This run uses the IHP SG13G2 PDK with a modified .lib file. The gates' delay, capacitance and power values were changed, so the results differ from those of the original IHP SG13G2. The other PDK files (.lef, .gds, wire RC) are unchanged.

File: config.mk
export PLATFORM = ihp-sg13g2
export DESIGN_NAME = ctrl_multiciclo
export DESIGN_NICKNAME = d
export VERILOG_FILES = /design/src/rtl/ctrl_multiciclo.sv
export SDC_FILE = /design/constraint.sdc
export NUM_CORES = 1
export LEC_CHECK = 0
export BUFFER_PORTS_ARGS = -buffer_cell sg13g2_buf_1
export CORE_AREA = 25 25 88 91
export CTS_CLUSTER_SIZE = 8
export DETAILED_ROUTE_END_ITERATION = 12
export DIE_AREA = 0 0 113 116
export LIB_FILES = /design/modified/sg13g2_stdcell_typ_1p20V_25C.lib
export SKIP_LAST_GASP = 1
export SYNTH_ARGS = -nofsm -noshare
export SYNTH_HDL_FRONTEND = slang
export SYNTH_SLANG_ARGS = --single-unit
File: constraint.sdc
create_clock -name clk -period 0.86 [get_ports clk]
set_input_delay 0 -clock clk [delete_from_list [all_inputs] [get_ports clk]]
set_output_delay 0 -clock clk [all_outputs]
set_load 0.03 [all_outputs]
File: src/rtl/ctrl_multiciclo.sv
// Multi-cycle processor control FSM: sequences fetch/decode/execute/memory/writeback states.
// Outputs decode combinationally from estado (zero latency); memory states stall on mem_ready when MEM_WAIT=1.
module ctrl_multiciclo #(
    parameter int OP_W        = 6,
    parameter int MEM_WAIT    = 0,
    parameter int HALT_RESUME = 0,
    parameter logic [OP_W-1:0] OP_R   = OP_W'(0),
    parameter logic [OP_W-1:0] OP_SW  = OP_W'(6),
    parameter logic [OP_W-1:0] OP_LW  = OP_W'(7),
    parameter logic [OP_W-1:0] OP_BLT = OP_W'(16),
    parameter logic [OP_W-1:0] OP_BGT = OP_W'(32),
    parameter logic [OP_W-1:0] OP_BEQ = OP_W'(48),
    parameter logic [OP_W-1:0] OP_BNE = OP_W'(56),
    parameter logic [OP_W-1:0] OP_JMP = OP_W'(62),
    parameter logic [OP_W-1:0] OP_JAL = OP_W'(60),
    parameter logic [OP_W-1:0] OP_IN  = OP_W'(40),
    parameter logic [OP_W-1:0] OP_OUT = OP_W'(33),
    parameter logic [OP_W-1:0] OP_HLT = OP_W'(63)
) (
    input  logic            clk,
    input  logic            rst,
    input  logic [OP_W-1:0] opcode,
    input  logic            zero,
    input  logic            enter,
    input  logic            mem_ready,
    output logic [3:0]      estado,
    output logic            EscrevePC,
    output logic            EscreveRI,
    output logic            EscreveReg,
    output logic            EscreveMem,
    output logic            controleOUT,
    output logic            SelMuxMem,
    output logic            SelMuxReg1,
    output logic            SelMuxReg2,
    output logic            SelMuxUlaA,
    output logic            SelMuxIn,
    output logic [1:0]      SelMuxUlaB,
    output logic [1:0]      SelMuxPC,
    output logic [1:0]      OpULA,
    output logic            busy
);

    typedef enum logic [3:0] {
        S_FETCH  = 4'd0,  S_DECODE = 4'd1,  S_ADDR   = 4'd2,  S_MEMRD  = 4'd3,
        S_WBMEM  = 4'd4,  S_MEMWR  = 4'd5,  S_EXR    = 4'd6,  S_WBALU  = 4'd7,
        S_BRCALC = 4'd8,  S_JUMP   = 4'd9,  S_BRUPD  = 4'd10, S_EXI    = 4'd11,
        S_INWAIT = 4'd12, S_JFIN   = 4'd13, S_HALT   = 4'd14, S_INWB   = 4'd15
    } state_t;

    state_t state_q, state_d;
    logic   enter_q;
    logic   enter_rise;
    logic   mem_stall;

    // enter_q resets high so a button already held at reset is not taken as a press
    assign enter_rise = enter & ~enter_q;
    assign mem_stall  = (MEM_WAIT != 0) && !mem_ready;
    assign estado     = state_q;

    always_ff @(posedge clk) begin
        if (rst) begin
            state_q <= S_FETCH;
            enter_q <= 1'b1;
        end else begin
            state_q <= state_d;
            enter_q <= enter;
        end
    end

    always_comb begin
        state_d     = state_q;
        EscrevePC   = 1'b0;
        EscreveRI   = 1'b0;
        EscreveReg  = 1'b0;
        EscreveMem  = 1'b0;
        controleOUT = 1'b0;
        SelMuxMem   = 1'b0;
        SelMuxReg1  = 1'b0;
        SelMuxReg2  = 1'b0;
        SelMuxUlaA  = 1'b0;
        SelMuxIn    = 1'b0;
        SelMuxUlaB  = 2'b00;
        SelMuxPC    = 2'b00;
        OpULA       = 2'b00;
        busy        = (state_q != S_FETCH) && (state_q != S_HALT);

        case (state_q)
            S_FETCH: begin
                EscreveRI  = 1'b1;
                SelMuxUlaB = 2'b01;
                OpULA      = 2'b01;
                SelMuxIn   = 1'b1;
                state_d    = S_DECODE;
            end
            S_DECODE: begin
                EscrevePC   = (opcode != OP_HLT);
                controleOUT = (opcode == OP_OUT);
                SelMuxUlaB  = 2'b01;
                case (opcode)
                    OP_SW, OP_LW:                   state_d = S_ADDR;
                    OP_R:                           state_d = S_EXR;
                    OP_BLT, OP_BGT, OP_BEQ, OP_BNE: state_d = S_BRCALC;
                    OP_JMP, OP_JAL:                 state_d = S_JUMP;
                    OP_IN:                          state_d = S_INWAIT;
                    OP_OUT:                         state_d = S_FETCH;
                    OP_HLT:                         state_d = S_HALT;
                    default:                        state_d = S_EXI;
                endcase
            end
            S_ADDR: begin
                SelMuxMem  = 1'b1;
                SelMuxUlaA = 1'b1;
                SelMuxUlaB = 2'b11;
                OpULA      = 2'b11;
                if (opcode == OP_LW)      state_d = S_MEMRD;
                else if (opcode == OP_SW) state_d = S_MEMWR;
                else                      state_d = S_FETCH;
            end
            S_MEMRD: begin
                SelMuxMem  = 1'b1;
                SelMuxReg2 = 1'b1;
                if (!mem_stall) state_d = S_WBMEM;
            end
            S_WBMEM: begin
                EscreveReg = 1'b1;
                SelMuxMem  = 1'b1;
                SelMuxReg2 = 1'b1;
                state_d    = S_JFIN;
            end
            S_MEMWR: begin
                // write strobe stays up for the whole stall so slow memories see a stable request
                EscreveMem = 1'b1;
                SelMuxMem  = 1'b1;
                SelMuxUlaA = 1'b1;
                OpULA      = 2'b11;
                if (!mem_stall) state_d = S_INWB;
            end
            S_EXR: begin
                SelMuxReg1 = 1'b1;
                SelMuxUlaA = 1'b1;
                state_d    = S_WBALU;
            end
            S_EXI: begin
                SelMuxUlaA = 1'b1;
                SelMuxUlaB = 2'b11;
                state_d    = S_WBALU;
            end
            S_WBALU: begin
                EscreveReg = 1'b1;
                SelMuxUlaA = 1'b1;
                if (opcode == OP_R) begin
                    SelMuxReg1 = 1'b1;
                    SelMuxUlaB = 2'b00;
                end else begin
                    SelMuxUlaB = 2'b11;
                end
                state_d = S_FETCH;
            end
            S_BRCALC: begin
                SelMuxPC   = 2'b01;
                SelMuxUlaA = 1'b1;
                state_d    = S_BRUPD;
            end
            S_BRUPD: begin
                SelMuxPC  = 2'b10;
                OpULA     = 2'b11;
                EscrevePC = zero;
                state_d   = S_FETCH;
            end
            S_JUMP: begin
                EscrevePC  = 1'b1;
                SelMuxUlaA = 1'b1;
                SelMuxUlaB = 2'b11;
                OpULA      = 2'b11;
                state_d    = S_JFIN;
            end
            S_JFIN: begin
                EscrevePC  = (opcode == OP_JMP);
                EscreveReg = (opcode == OP_LW);
                SelMuxReg2 = 1'b1;
                state_d    = S_FETCH;
            end
            S_INWAIT: begin
                EscreveReg = 1'b1;
                SelMuxIn   = 1'b1;
                if (enter_rise) state_d = S_INWB;
            end
            S_INWB: begin
                EscreveReg = (opcode != OP_SW);
                SelMuxReg2 = 1'b1;
                SelMuxIn   = 1'b1;
                state_d    = S_FETCH;
            end
            S_HALT: begin
                if ((HALT_RESUME != 0) && enter_rise) state_d = S_FETCH;
            end
            default: state_d = S_FETCH;
        endcase
    end

endmodule

File: ihp-sg13g2_excerpts/config.mk
# Some lines of ihp-sg13g2/config.mk
# A value set with ?= is a default, which the design's own settings replace.
export DONT_USE_CELLS += \
sg13g2_lgcp_1 \
sg13g2_sighold \
sg13g2_slgcp_1 \
sg13g2_dfrbp_2
export MIN_ROUTING_LAYER    ?= Metal2
export MAX_ROUTING_LAYER    ?= Metal5
File: ihp-sg13g2_excerpts/tech.lef
# Some lines of ihp-sg13g2/lef/sg13g2_tech.lef
LAYER Metal1
  TYPE ROUTING ;
  DIRECTION HORIZONTAL ;
  PITCH 0.42 ;
  WIDTH 0.16 ;
END Metal1
LAYER Metal2
  TYPE ROUTING ;
  DIRECTION VERTICAL ;
  PITCH 0.48 ;
  WIDTH 0.20 ;
END Metal2
LAYER Metal3
  TYPE ROUTING ;
  DIRECTION HORIZONTAL ;
  PITCH 0.42 ;
  WIDTH 0.20 ;
END Metal3
LAYER Metal4
  TYPE ROUTING ;
  DIRECTION VERTICAL ;
  PITCH 0.48 ;
  WIDTH 0.20 ;
END Metal4
LAYER Metal5
  TYPE ROUTING ;
  DIRECTION HORIZONTAL ;
  PITCH 0.42 ;
  WIDTH 0.20 ;
END Metal5
# Some lines of ihp-sg13g2/lef/sg13g2_stdcell.lef
SITE CoreSite
  CLASS CORE ;
  SIZE 0.48 BY 3.78 ;
END CoreSite
File: ihp-sg13g2_excerpts/setRC.tcl
# Some lines of ihp-sg13g2/setRC.tcl
# Resistance in kohm and capacitance in pF, per um of wire. Final timing uses extracted values instead.
set_layer_rc -layer Metal2 -resistance 2.53519E-03 -capacitance 1.69121E-04
set_layer_rc -layer Metal3 -resistance 1.54329E-03 -capacitance 1.82832E-04
set_layer_rc -layer Metal4 -resistance 6.31424E-04 -capacitance 1.66454E-04
set_layer_rc -layer Metal5 -resistance 6.84051E-04 -capacitance 8.57431E-05
set_wire_rc -signal -resistance 2.07259E-03 -capacitance 1.73072E-04
set_wire_rc -clock -resistance 2.48603E-03 -capacitance 1.44812E-04
File: ihp-sg13g2_excerpts/modified/cells.lib
/* Modified .lib (not the original IHP SG13G2 values) */
/* Excerpt of the modified library that the flow read. It holds, for a selection of cell families,
   the type with the most total area after synthesis. It also covers part of the worst setup path
   after synthesis. Some of that path's arcs have their delay table, with only the index points near
   the path's slews and loads. Where several tables fit an arc's edges, the slowest sets its delay;
   tables that set no delay on this path are left out. The other tables are samples, cut to their
   first index points. Other cells, attributes and tables are omitted. */
/* /design/modified/sg13g2_stdcell_typ_1p20V_25C.lib (modified) */
library (sg13g2_stdcell_typ_1p20V_25C) {
  delay_model : table_lookup;
  capacitive_load_unit (1,pf);
  leakage_power_unit : "1pW";
  time_unit : "1ns";
  voltage_unit : "1V";
  nom_voltage : 1.2;
  power_lut_template (POWER_7x7ds1) {
    variable_1 : input_transition_time;
    variable_2 : total_output_net_capacitance;
  }
  lu_table_template (TIMING_DELAY_7x7ds1) {
    variable_1 : input_net_transition;
    variable_2 : total_output_net_capacitance;
  }
  power_lut_template (passive_POWER_7x1ds1) {
    variable_1 : input_transition_time;
  }
  cell (sg13g2_a21o_1) {
    area : 12.7008;
    pin (X) {
      direction : "output";
      function : "((A1*A2)+B1)";
      timing () {
        related_pin : "B1";
        timing_sense : positive_unate;
        timing_type : combinational;
        when : "(A1 * !A2)";
        cell_rise (TIMING_DELAY_7x7ds1) {
          index_1 ("0.0966, 0.174, 0.3294, 0.6408");
          index_2 ("0.0234, 0.039, 0.0648");
          values ( \
            "0.140865, 0.180366, 0.24538", \
            "0.162328, 0.201844, 0.266928", \
            "0.193639, 0.2331, 0.298173", \
            "0.239507, 0.279313, 0.343976" \
          );
        }
      }
    }
    pin (A1) {
      direction : "input";
      capacitance : 0.00323392;
      rise_capacitance : 0.00322488;
      fall_capacitance : 0.00324298;
    }
    pin (A2) {
      direction : "input";
      capacitance : 0.00334073;
      rise_capacitance : 0.00339315;
      fall_capacitance : 0.0032883;
    }
    pin (B1) {
      direction : "input";
      capacitance : 0.00313164;
      rise_capacitance : 0.00320819;
      fall_capacitance : 0.0030551;
    }
  }
  cell (sg13g2_a21oi_1) {
    area : 9.072;
    cell_leakage_power : 104.174;
    pin (Y) {
      direction : "output";
      function : "!((A1*A2)+B1)";
    }
    pin (A1) {
      direction : "input";
      capacitance : 0.00358656;
      rise_capacitance : 0.00355324;
      fall_capacitance : 0.00361988;
    }
    pin (A2) {
      direction : "input";
      capacitance : 0.00362889;
      rise_capacitance : 0.00368403;
      fall_capacitance : 0.00357376;
    }
    pin (B1) {
      direction : "input";
      capacitance : 0.00342517;
      rise_capacitance : 0.00350907;
      fall_capacitance : 0.00334127;
    }
  }
  cell (sg13g2_and2_1) {
    area : 9.072;
    cell_leakage_power : 110.088;
    pin (X) {
      direction : "output";
      function : "(A*B)";
      timing () {
        related_pin : "A";
        timing_sense : positive_unate;
        timing_type : combinational;
        cell_rise (TIMING_DELAY_7x7ds1) {
          index_1 ("0.0186, 0.0966, 0.174");
          index_2 ("0.001, 0.0234");
          values ( \
            "0.0596677, 0.121574", \
            "0.0886385, 0.151421", \
            "0.10765, 0.171176" \
          );
        }
      }
    }
    pin (A) {
      direction : "input";
      capacitance : 0.00320363;
      rise_capacitance : 0.00320591;
      fall_capacitance : 0.00320133;
    }
    pin (B) {
      direction : "input";
      capacitance : 0.00319551;
      rise_capacitance : 0.00326277;
      fall_capacitance : 0.00312825;
    }
  }
  cell (sg13g2_buf_4) {
    area : 14.5152;
    cell_leakage_power : 239.521;
    pin (X) {
      direction : "output";
      function : "A";
      timing () {
        related_pin : "A";
        timing_sense : positive_unate;
        timing_type : combinational;
        cell_rise (TIMING_DELAY_7x7ds1) {
          index_1 ("0.0186, 0.0966, 0.174");
          index_2 ("0.001, 0.0936");
          values ( \
            "0.0467694, 0.0966715", \
            "0.0742909, 0.124974", \
            "0.0937655, 0.14608" \
          );
        }
      }
    }
    pin (A) {
      direction : "input";
      capacitance : 0.00436854;
      rise_capacitance : 0.00455386;
      fall_capacitance : 0.00418323;
    }
  }
  cell (sg13g2_dfrbpq_1) {
    area : 48.9888;
    cell_leakage_power : 668.776;
    pin (Q) {
      direction : "output";
      function : "IQ";
      timing () {
        related_pin : "CLK";
        timing_sense : non_unate;
        timing_type : rising_edge;
        cell_rise (TIMING_DELAY_7x7ds1) {
          index_1 ("0.0186, 0.0966, 0.174");
          index_2 ("0.0234, 0.039");
          values ( \
            "0.137365, 0.164221", \
            "0.161015, 0.187943", \
            "0.176855, 0.203776" \
          );
        }
      }
    }
    pin (CLK) {
      direction : "input";
      capacitance : 0.00296356;
      rise_capacitance : 0.0031772;
      fall_capacitance : 0.0027143;
      internal_power () {
        rise_power (passive_POWER_7x1ds1) {
          index_1 ("0.0186, 0.0966");
          values ( \
            "0.0115991, 0.0111935" \
          );
        }
      }
    }
    pin (D) {
      direction : "input";
      capacitance : 0.00151899;
      rise_capacitance : 0.0015082;
      fall_capacitance : 0.0015298;
    }
    pin (RESET_B) {
      direction : "input";
      capacitance : 0.00544273;
      rise_capacitance : 0.00545335;
      fall_capacitance : 0.00543387;
    }
    ff (IQ,IQN) {
      clear : "RESET_B'";
      clocked_on : "CLK";
      next_state : "D";
    }
  }
  cell (sg13g2_inv_1) {
    area : 5.4432;
    cell_leakage_power : 59.223;
    pin (Y) {
      direction : "output";
      function : "!(A)";
      timing () {
        related_pin : "A";
        timing_sense : negative_unate;
        timing_type : combinational;
        cell_rise (TIMING_DELAY_7x7ds1) {
          index_1 ("0.0186, 0.0966, 0.174");
          index_2 ("0.001, 0.0234");
          values ( \
            "0.0220042, 0.0908397", \
            "0.0426217, 0.136296", \
            "0.0529215, 0.172302" \
          );
        }
      }
    }
    pin (A) {
      direction : "input";
      capacitance : 0.00318287;
      rise_capacitance : 0.00324031;
      fall_capacitance : 0.00312544;
    }
  }
  cell (sg13g2_mux2_1) {
    area : 18.144;
    cell_leakage_power : 258.656;
    pin (X) {
      direction : "output";
      function : "(!S*A0)+(S*A1)";
      timing () {
        related_pin : "A0";
        timing_sense : positive_unate;
        timing_type : combinational;
        cell_rise (TIMING_DELAY_7x7ds1) {
          index_1 ("0.0186, 0.0966");
          index_2 ("0.001, 0.0234");
          values ( \
            "0.0723191, 0.136964", \
            "0.104828, 0.169777" \
          );
        }
      }
    }
    pin (A0) {
      direction : "input";
      capacitance : 0.00389277;
      rise_capacitance : 0.00395221;
      fall_capacitance : 0.00383331;
    }
    pin (A1) {
      direction : "input";
      capacitance : 0.00403845;
      rise_capacitance : 0.00409766;
      fall_capacitance : 0.00397925;
    }
    pin (S) {
      direction : "input";
      capacitance : 0.00707043;
      rise_capacitance : 0.00713523;
      fall_capacitance : 0.00700564;
    }
  }
  cell (sg13g2_nand2_1) {
    area : 7.2576;
    cell_leakage_power : 73.9335;
    pin (Y) {
      direction : "output";
      function : "!(A*B)";
      internal_power () {
        related_pin : "B";
        rise_power (POWER_7x7ds1) {
          index_1 ("0.0186, 0.0966, 0.174");
          index_2 ("0.001, 0.0234");
          values ( \
            "0.00226342, 0.00243461", \
            "0.00208641, 0.00227666", \
            "0.0022214, 0.0022051" \
          );
        }
      }
    }
    pin (A) {
      direction : "input";
      capacitance : 0.00279935;
      rise_capacitance : 0.00283981;
      fall_capacitance : 0.00275889;
    }
    pin (B) {
      direction : "input";
      capacitance : 0.00288878;
      rise_capacitance : 0.00300315;
      fall_capacitance : 0.00277439;
    }
  }
  cell (sg13g2_nand2b_1) {
    area : 9.072;
    pin (Y) {
      direction : "output";
      function : "!(!A_N*B)";
      timing () {
        related_pin : "A_N";
        timing_sense : positive_unate;
        timing_type : combinational;
        cell_rise (TIMING_DELAY_7x7ds1) {
          index_1 ("0.0966, 0.174");
          index_2 ("0.001, 0.0234, 0.039, 0.0648");
          values ( \
            "0.0794602, 0.140881, 0.181529, 0.248493", \
            "0.0990218, 0.161004, 0.201589, 0.268518" \
          );
        }
      }
    }
    pin (A_N) {
      direction : "input";
      capacitance : 0.00217491;
      rise_capacitance : 0.00220394;
      fall_capacitance : 0.00214589;
    }
    pin (B) {
      direction : "input";
      capacitance : 0.00293461;
      rise_capacitance : 0.0030494;
      fall_capacitance : 0.00281983;
    }
  }
  cell (sg13g2_nor2_1) {
    area : 7.2576;
    cell_leakage_power : 52.2418;
    pin (Y) {
      direction : "output";
      function : "!(A+B)";
      timing () {
        related_pin : "B";
        timing_sense : negative_unate;
        timing_type : combinational;
        cell_rise (TIMING_DELAY_7x7ds1) {
          index_1 ("0.0186, 0.0966");
          index_2 ("0.0234, 0.039");
          values ( \
            "0.186351, 0.286354", \
            "0.225539, 0.325653" \
          );
        }
      }
    }
    pin (A) {
      direction : "input";
      capacitance : 0.00331434;
      rise_capacitance : 0.00328328;
      fall_capacitance : 0.00334541;
    }
    pin (B) {
      direction : "input";
      capacitance : 0.00318178;
      rise_capacitance : 0.00326212;
      fall_capacitance : 0.00310142;
    }
  }
  cell (sg13g2_o21ai_1) {
    area : 9.072;
    cell_leakage_power : 117.775;
    pin (Y) {
      direction : "output";
      function : "!((A1+A2)*B1)";
      timing () {
        related_pin : "A1";
        timing_sense : negative_unate;
        timing_type : combinational;
        cell_rise (TIMING_DELAY_7x7ds1) {
          index_1 ("0.0186, 0.0966");
          index_2 ("0.001, 0.0234, 0.039");
          values ( \
            "0.0461206, 0.154303, 0.228379", \
            "0.0657903, 0.176662, 0.250934" \
          );
        }
      }
      internal_power () {
        related_pin : "B1";
        rise_power (POWER_7x7ds1) {
          index_1 ("0.0186, 0.0966");
          index_2 ("0.001, 0.0234, 0.039");
          values ( \
            "0.00107021, 0.00139475, 0.00138993", \
            "0.000973288, 0.00124559, 0.00127022" \
          );
        }
      }
    }
    pin (A1) {
      direction : "input";
      capacitance : 0.00323669;
      rise_capacitance : 0.00332561;
      fall_capacitance : 0.00314776;
    }
    pin (A2) {
      direction : "input";
      capacitance : 0.00320698;
      rise_capacitance : 0.00338644;
      fall_capacitance : 0.00302751;
    }
    pin (B1) {
      direction : "input";
      capacitance : 0.00308124;
      rise_capacitance : 0.00316764;
      fall_capacitance : 0.00299485;
    }
  }
  cell (sg13g2_or2_1) {
    area : 9.072;
    cell_leakage_power : 133.278;
    pin (X) {
      direction : "output";
      function : "(A+B)";
      timing () {
        related_pin : "A";
        timing_sense : positive_unate;
        timing_type : combinational;
        cell_rise (TIMING_DELAY_7x7ds1) {
          index_1 ("0.0186, 0.0966");
          index_2 ("0.001, 0.0234");
          values ( \
            "0.035511, 0.0770748", \
            "0.0589242, 0.100818" \
          );
        }
      }
    }
    pin (A) {
      direction : "input";
      capacitance : 0.00318469;
      rise_capacitance : 0.0031725;
      fall_capacitance : 0.00319687;
    }
    pin (B) {
      direction : "input";
      capacitance : 0.00296328;
      rise_capacitance : 0.00303016;
      fall_capacitance : 0.0028964;
    }
  }
  cell (sg13g2_tiehi) {
    area : 7.2576;
    cell_leakage_power : 48.7755;
    pin (L_HI) {
      direction : "output";
      function : "1";
    }
  }
  cell (sg13g2_xnor2_1) {
    area : 14.5152;
    cell_leakage_power : 204.505;
    pin (Y) {
      direction : "output";
      function : "!(A^B)";
      timing () {
        related_pin : "A";
        timing_sense : non_unate;
        timing_type : combinational;
        cell_rise (TIMING_DELAY_7x7ds1) {
          index_1 ("0.0186, 0.0966");
          index_2 ("0.001, 0.0234, 0.039");
          values ( \
            "0.041341, 0.141675, 0.210024", \
            "0.0622727, 0.166123, 0.234748" \
          );
        }
      }
    }
    pin (A) {
      direction : "input";
      capacitance : 0.00646506;
      rise_capacitance : 0.00650323;
      fall_capacitance : 0.00642689;
    }
    pin (B) {
      direction : "input";
      capacitance : 0.00585156;
      rise_capacitance : 0.00587605;
      fall_capacitance : 0.00582706;
    }
  }
}
Results with the modified .lib:
* The excerpt's cells in the synthesized netlist *
instances and area
  cell                           number  area (um^2)
  dfrbpq_1                       5       244.9
  o21ai_1                        19      172.4
  nand2_1                        15      108.9
  nor2_1                         13      94.3
  a21oi_1                        10      90.7
  and2_1                         8       72.6
  nand2b_1                       6       54.4
  a21o_1                         4       50.8
  inv_1                          8       43.5
  mux2_1                         2       36.3
  buf_4                          2       29.0
  xnor2_1                        2       29.0
  or2_1                          3       27.2
  tiehi                          1       7.3
  types not in the excerpt (19)  36      406.3
  all cells                      134     1467.7

* Slew, load and delay along the worst setup path after synthesis *
Ideal clock, no wire load.

start of the path
  path type = register -> output
  clock arrival at the launching flip-flop = 0.0000 ns

arc by arc
  cell      timing arc  edges       slew at the input (ns)  output load (pF)  arc delay (ns)
  dfrbpq_1  CLK->Q      rise->rise  0.0000                  0.0346            0.1509
  buf_4     A->X        rise->rise  0.0916                  0.0384            0.0930
  nand2_1   A->Y        rise->fall  0.0375                  0.0094            0.0673
  nor2_1    B->Y        fall->rise  0.0623                  0.0332            0.2712
  a21o_1    B1->X       rise->rise  0.3181                  0.0322            0.2136
  nand2b_1  A_N->Y      rise->rise  0.1287                  0.0300            0.1664

end of the path
  data arrival time = 0.9625 ns
  required time = 0.8600 ns
  slack = -0.1025 ns

Results with the modified .lib:
==> impl_results.md <==
- Vias in the first global route: 1073
- Largest family of logic cells by synthesized area: simple AND/OR/NAND/NOR gates
- Fin crit period: 819 ps
- Initial antenna violation count: 0
- Synth cell types: 33
- Register area share after synthesis: 0.167
- Worst R2R Start: estado[1]$_SDFFE_PP0P_
- Non-Filler Instances: around 190
- Die X: between 100 and 150 um
- Min-Delay Startpoint: enter
- Most frequent cells in the layout: buf_1 (49), o21ai_1 (19), nand2_1 (15)
- Area grow syn2layout: 25.6%
- Clk pin slew, worst setup/hold paths: 30 ps
- Io pins: 32
- Post-route clock period utilization: 0.953
- Power per cell area: 1410 mW/mm^2
- Inst Count DP: around 180
- Hpwl dp: 3.33 mm
- Starting Density: 0.366
- R2r worst-path depth: 5
- Kind of critical path: flip-flop to output pin
- Mux contribution to synthesized area: 0.0247
- Total gr overflow: 0
- Max-cap violations: 0
- Xor/xnor share of the synthesized area: 0.0396
- Commonest non-fill, non-tap cell in the layout: buf_1
- DR pass1 iterations: 4
- Compound-cell area share of the yosys netlist: 0.256
- Diode count: 0
- CP endpoint kind: output pin
- Final-stage net count: 197
- CTS buffer count: 3
- Clock Sinks: 5
- Crit path DAT: around 820 ps
- IO Port Bufs: 30
- Max VDD drop: 7.54 mV
- Total die area: roughly 0.013 sq mm
- Skew-Pair Late Insertion Delay: ~90 ps
- Critical path data required time: 860 ps
- Die H: between 100 and 150 um
- Wirelength per Cell: 21.4 um
- Tap Cells: 0
- Simple-gate share of the synthesized area: 0.414
- Count of pins over their slew limit: 0
- Largest net degree at the start of global routing: 9
- Crit. Startpoint: estado[0]$_SDFFE_PP0P_
- Post-route DRC: 0
- Post-synth top flop: dfrbpq_1
- GRT Total Usage: 0.0420
- Final Hold Vio Count: 0
- Leak: 117 nW
- Share of layout cells above drive strength 1: 0.0973
- Syn avg cell area: 11.0 sq um
- DRT Wirelength: 3.97 mm
- Bufs on Longest Clock Path: 2
- CTS tree: done
- Post-layout instance area: 0.00184 sq mm
- Area after DPL: 0.00176 sq mm
- First-pass GRT wire length: 6.31 mm
- Final Core Density: 0.460
- Max Clk Rate: between 1 and 1.5 GHz
- Final setup violation count: 0
- Worst Hold Path Cells: 2
- Cell Area, Synth: 0.00147 sq mm
- H-tree depth: 1
- DRT iter0 DRCs: 92
- Critical path startpoint category: flip-flop
- Worst Hold Slack: 19.9 ps
- Status: complete, no violations
- Max transition margin: 0.925
- Placer Congestion: 0.510
- Pins over their fanout limit: 0
- Hold Path Class: primary input to flip-flop
- Cts hold-fix bufs: 0
- Yosys reg bits: 5
- Crit-path max FO: 8
- Clk_skew: 0.215 ps
- # rows: 17
- CTS root buffer: buf_2
- Core region area: 0.00401 sq mm
- Unrepaired setup endpoints after global routing: yes
- Post-route antenna net violation count: 0
- Slew @ Worst Pin: 188 ps
- Synth Instances: 134
- Vias per cell: 5.86
- Ys Warns: 1
- Vias: 1084
-- routing by layer --
layer,global-route usage,routed length [um]
Metal3,0.0647,1710
Metal4,0,126
Metal2,0.107,2130
Metal5,0,0
-- critical path: stages (launching register included) --
cell,delay [ps]
dfrbpq_1,160
nor2b_2,170
nand2_1,110
nor4_2,170
buf_1,120
-- cells by family after synthesis --
kind of cell / count (synthesis)
AOI/OAI and AO/OA: 38
xor gates and xnor gates: 4
buffers and inverters: 16
DFF: 5
muxes: 2
other: 1
and+or+nand+nor: 68
-- flip-flops by register name, summed over array words and instances (netlist names) --
signal   flops
estado       4
enter_q      1
-- repair_timing --
action / CTS / global route
resized for setup: 0 / 5
endpoints found under the hold margin: 0 / 0
setup buffers: 0 / 4
endpoints found under the setup margin: 0 / 10
-- cell usage after synthesis, types with 2 or more instances --
cell type	instances	area, sq um
nand2_1	15	109
o21ai_1	19	172
nand3b_1	2	25.4
a22oi_1	3	32.5
dfrbpq_1	5	245
inv_1	8	43.5
xor2_1	2	29.0
nor2_1	13	94.3
a221oi_1	2	29.0
nor2b_1	4	36.3
nand3_1	5	45.4
a21o_1	4	50.8
a21oi_1	10	90.7
nor4_1	3	32.7
buf_4	2	29.0
mux2_1	2	36.3
and2_1	8	72.6
buf_1	2	14.5
nand2b_1	6	54.4
xnor2_1	2	29.0
or2_1	3	27.2
buf_2	3	27.2
-- stage by stage --
step           setup slack [ps]  power, mW  setup TNS [ps]
6_report                   40.5       2.61               0
2_1_floorplan              7.77       1.92               0
4_1_cts                    5.37       2.56               0
3_3_place_gp                106       2.40               0
5_1_grt                   -51.4       2.85            -115
3_5_place_dp               56.7       2.42               0
-- final timing paths --
check | endpoint | slack, ps
hold / removal | enter_q$_SDFF_PP1_ | 20
hold reg to reg | estado[3]$_SDFFE_PP0P_ | 290
setup reg to reg | estado[2]$_SDFFE_PP0P_ | 110
setup / recovery | controleOUT | 40
-- power by group --
group | switching (mW) | internal (mW)
Sequential | 0.0997 | 0.444
Combinational | 1.34 | 0.585
Clock | 0.0650 | 0.0718
Total | 1.50 | 1.10
-- area by class of cell --
class | instances | area (sq um)
fill | 273 | 2170
multi-input combinational | 112 | 1110
timing repair buffer | 51 | 374
sequential | 5 | 245
inverter | 8 | 45.4
clock buffer | 4 | 36.3
tie | 5 | 36.3
No activity file was read; power rests on OpenSTA's default activity.
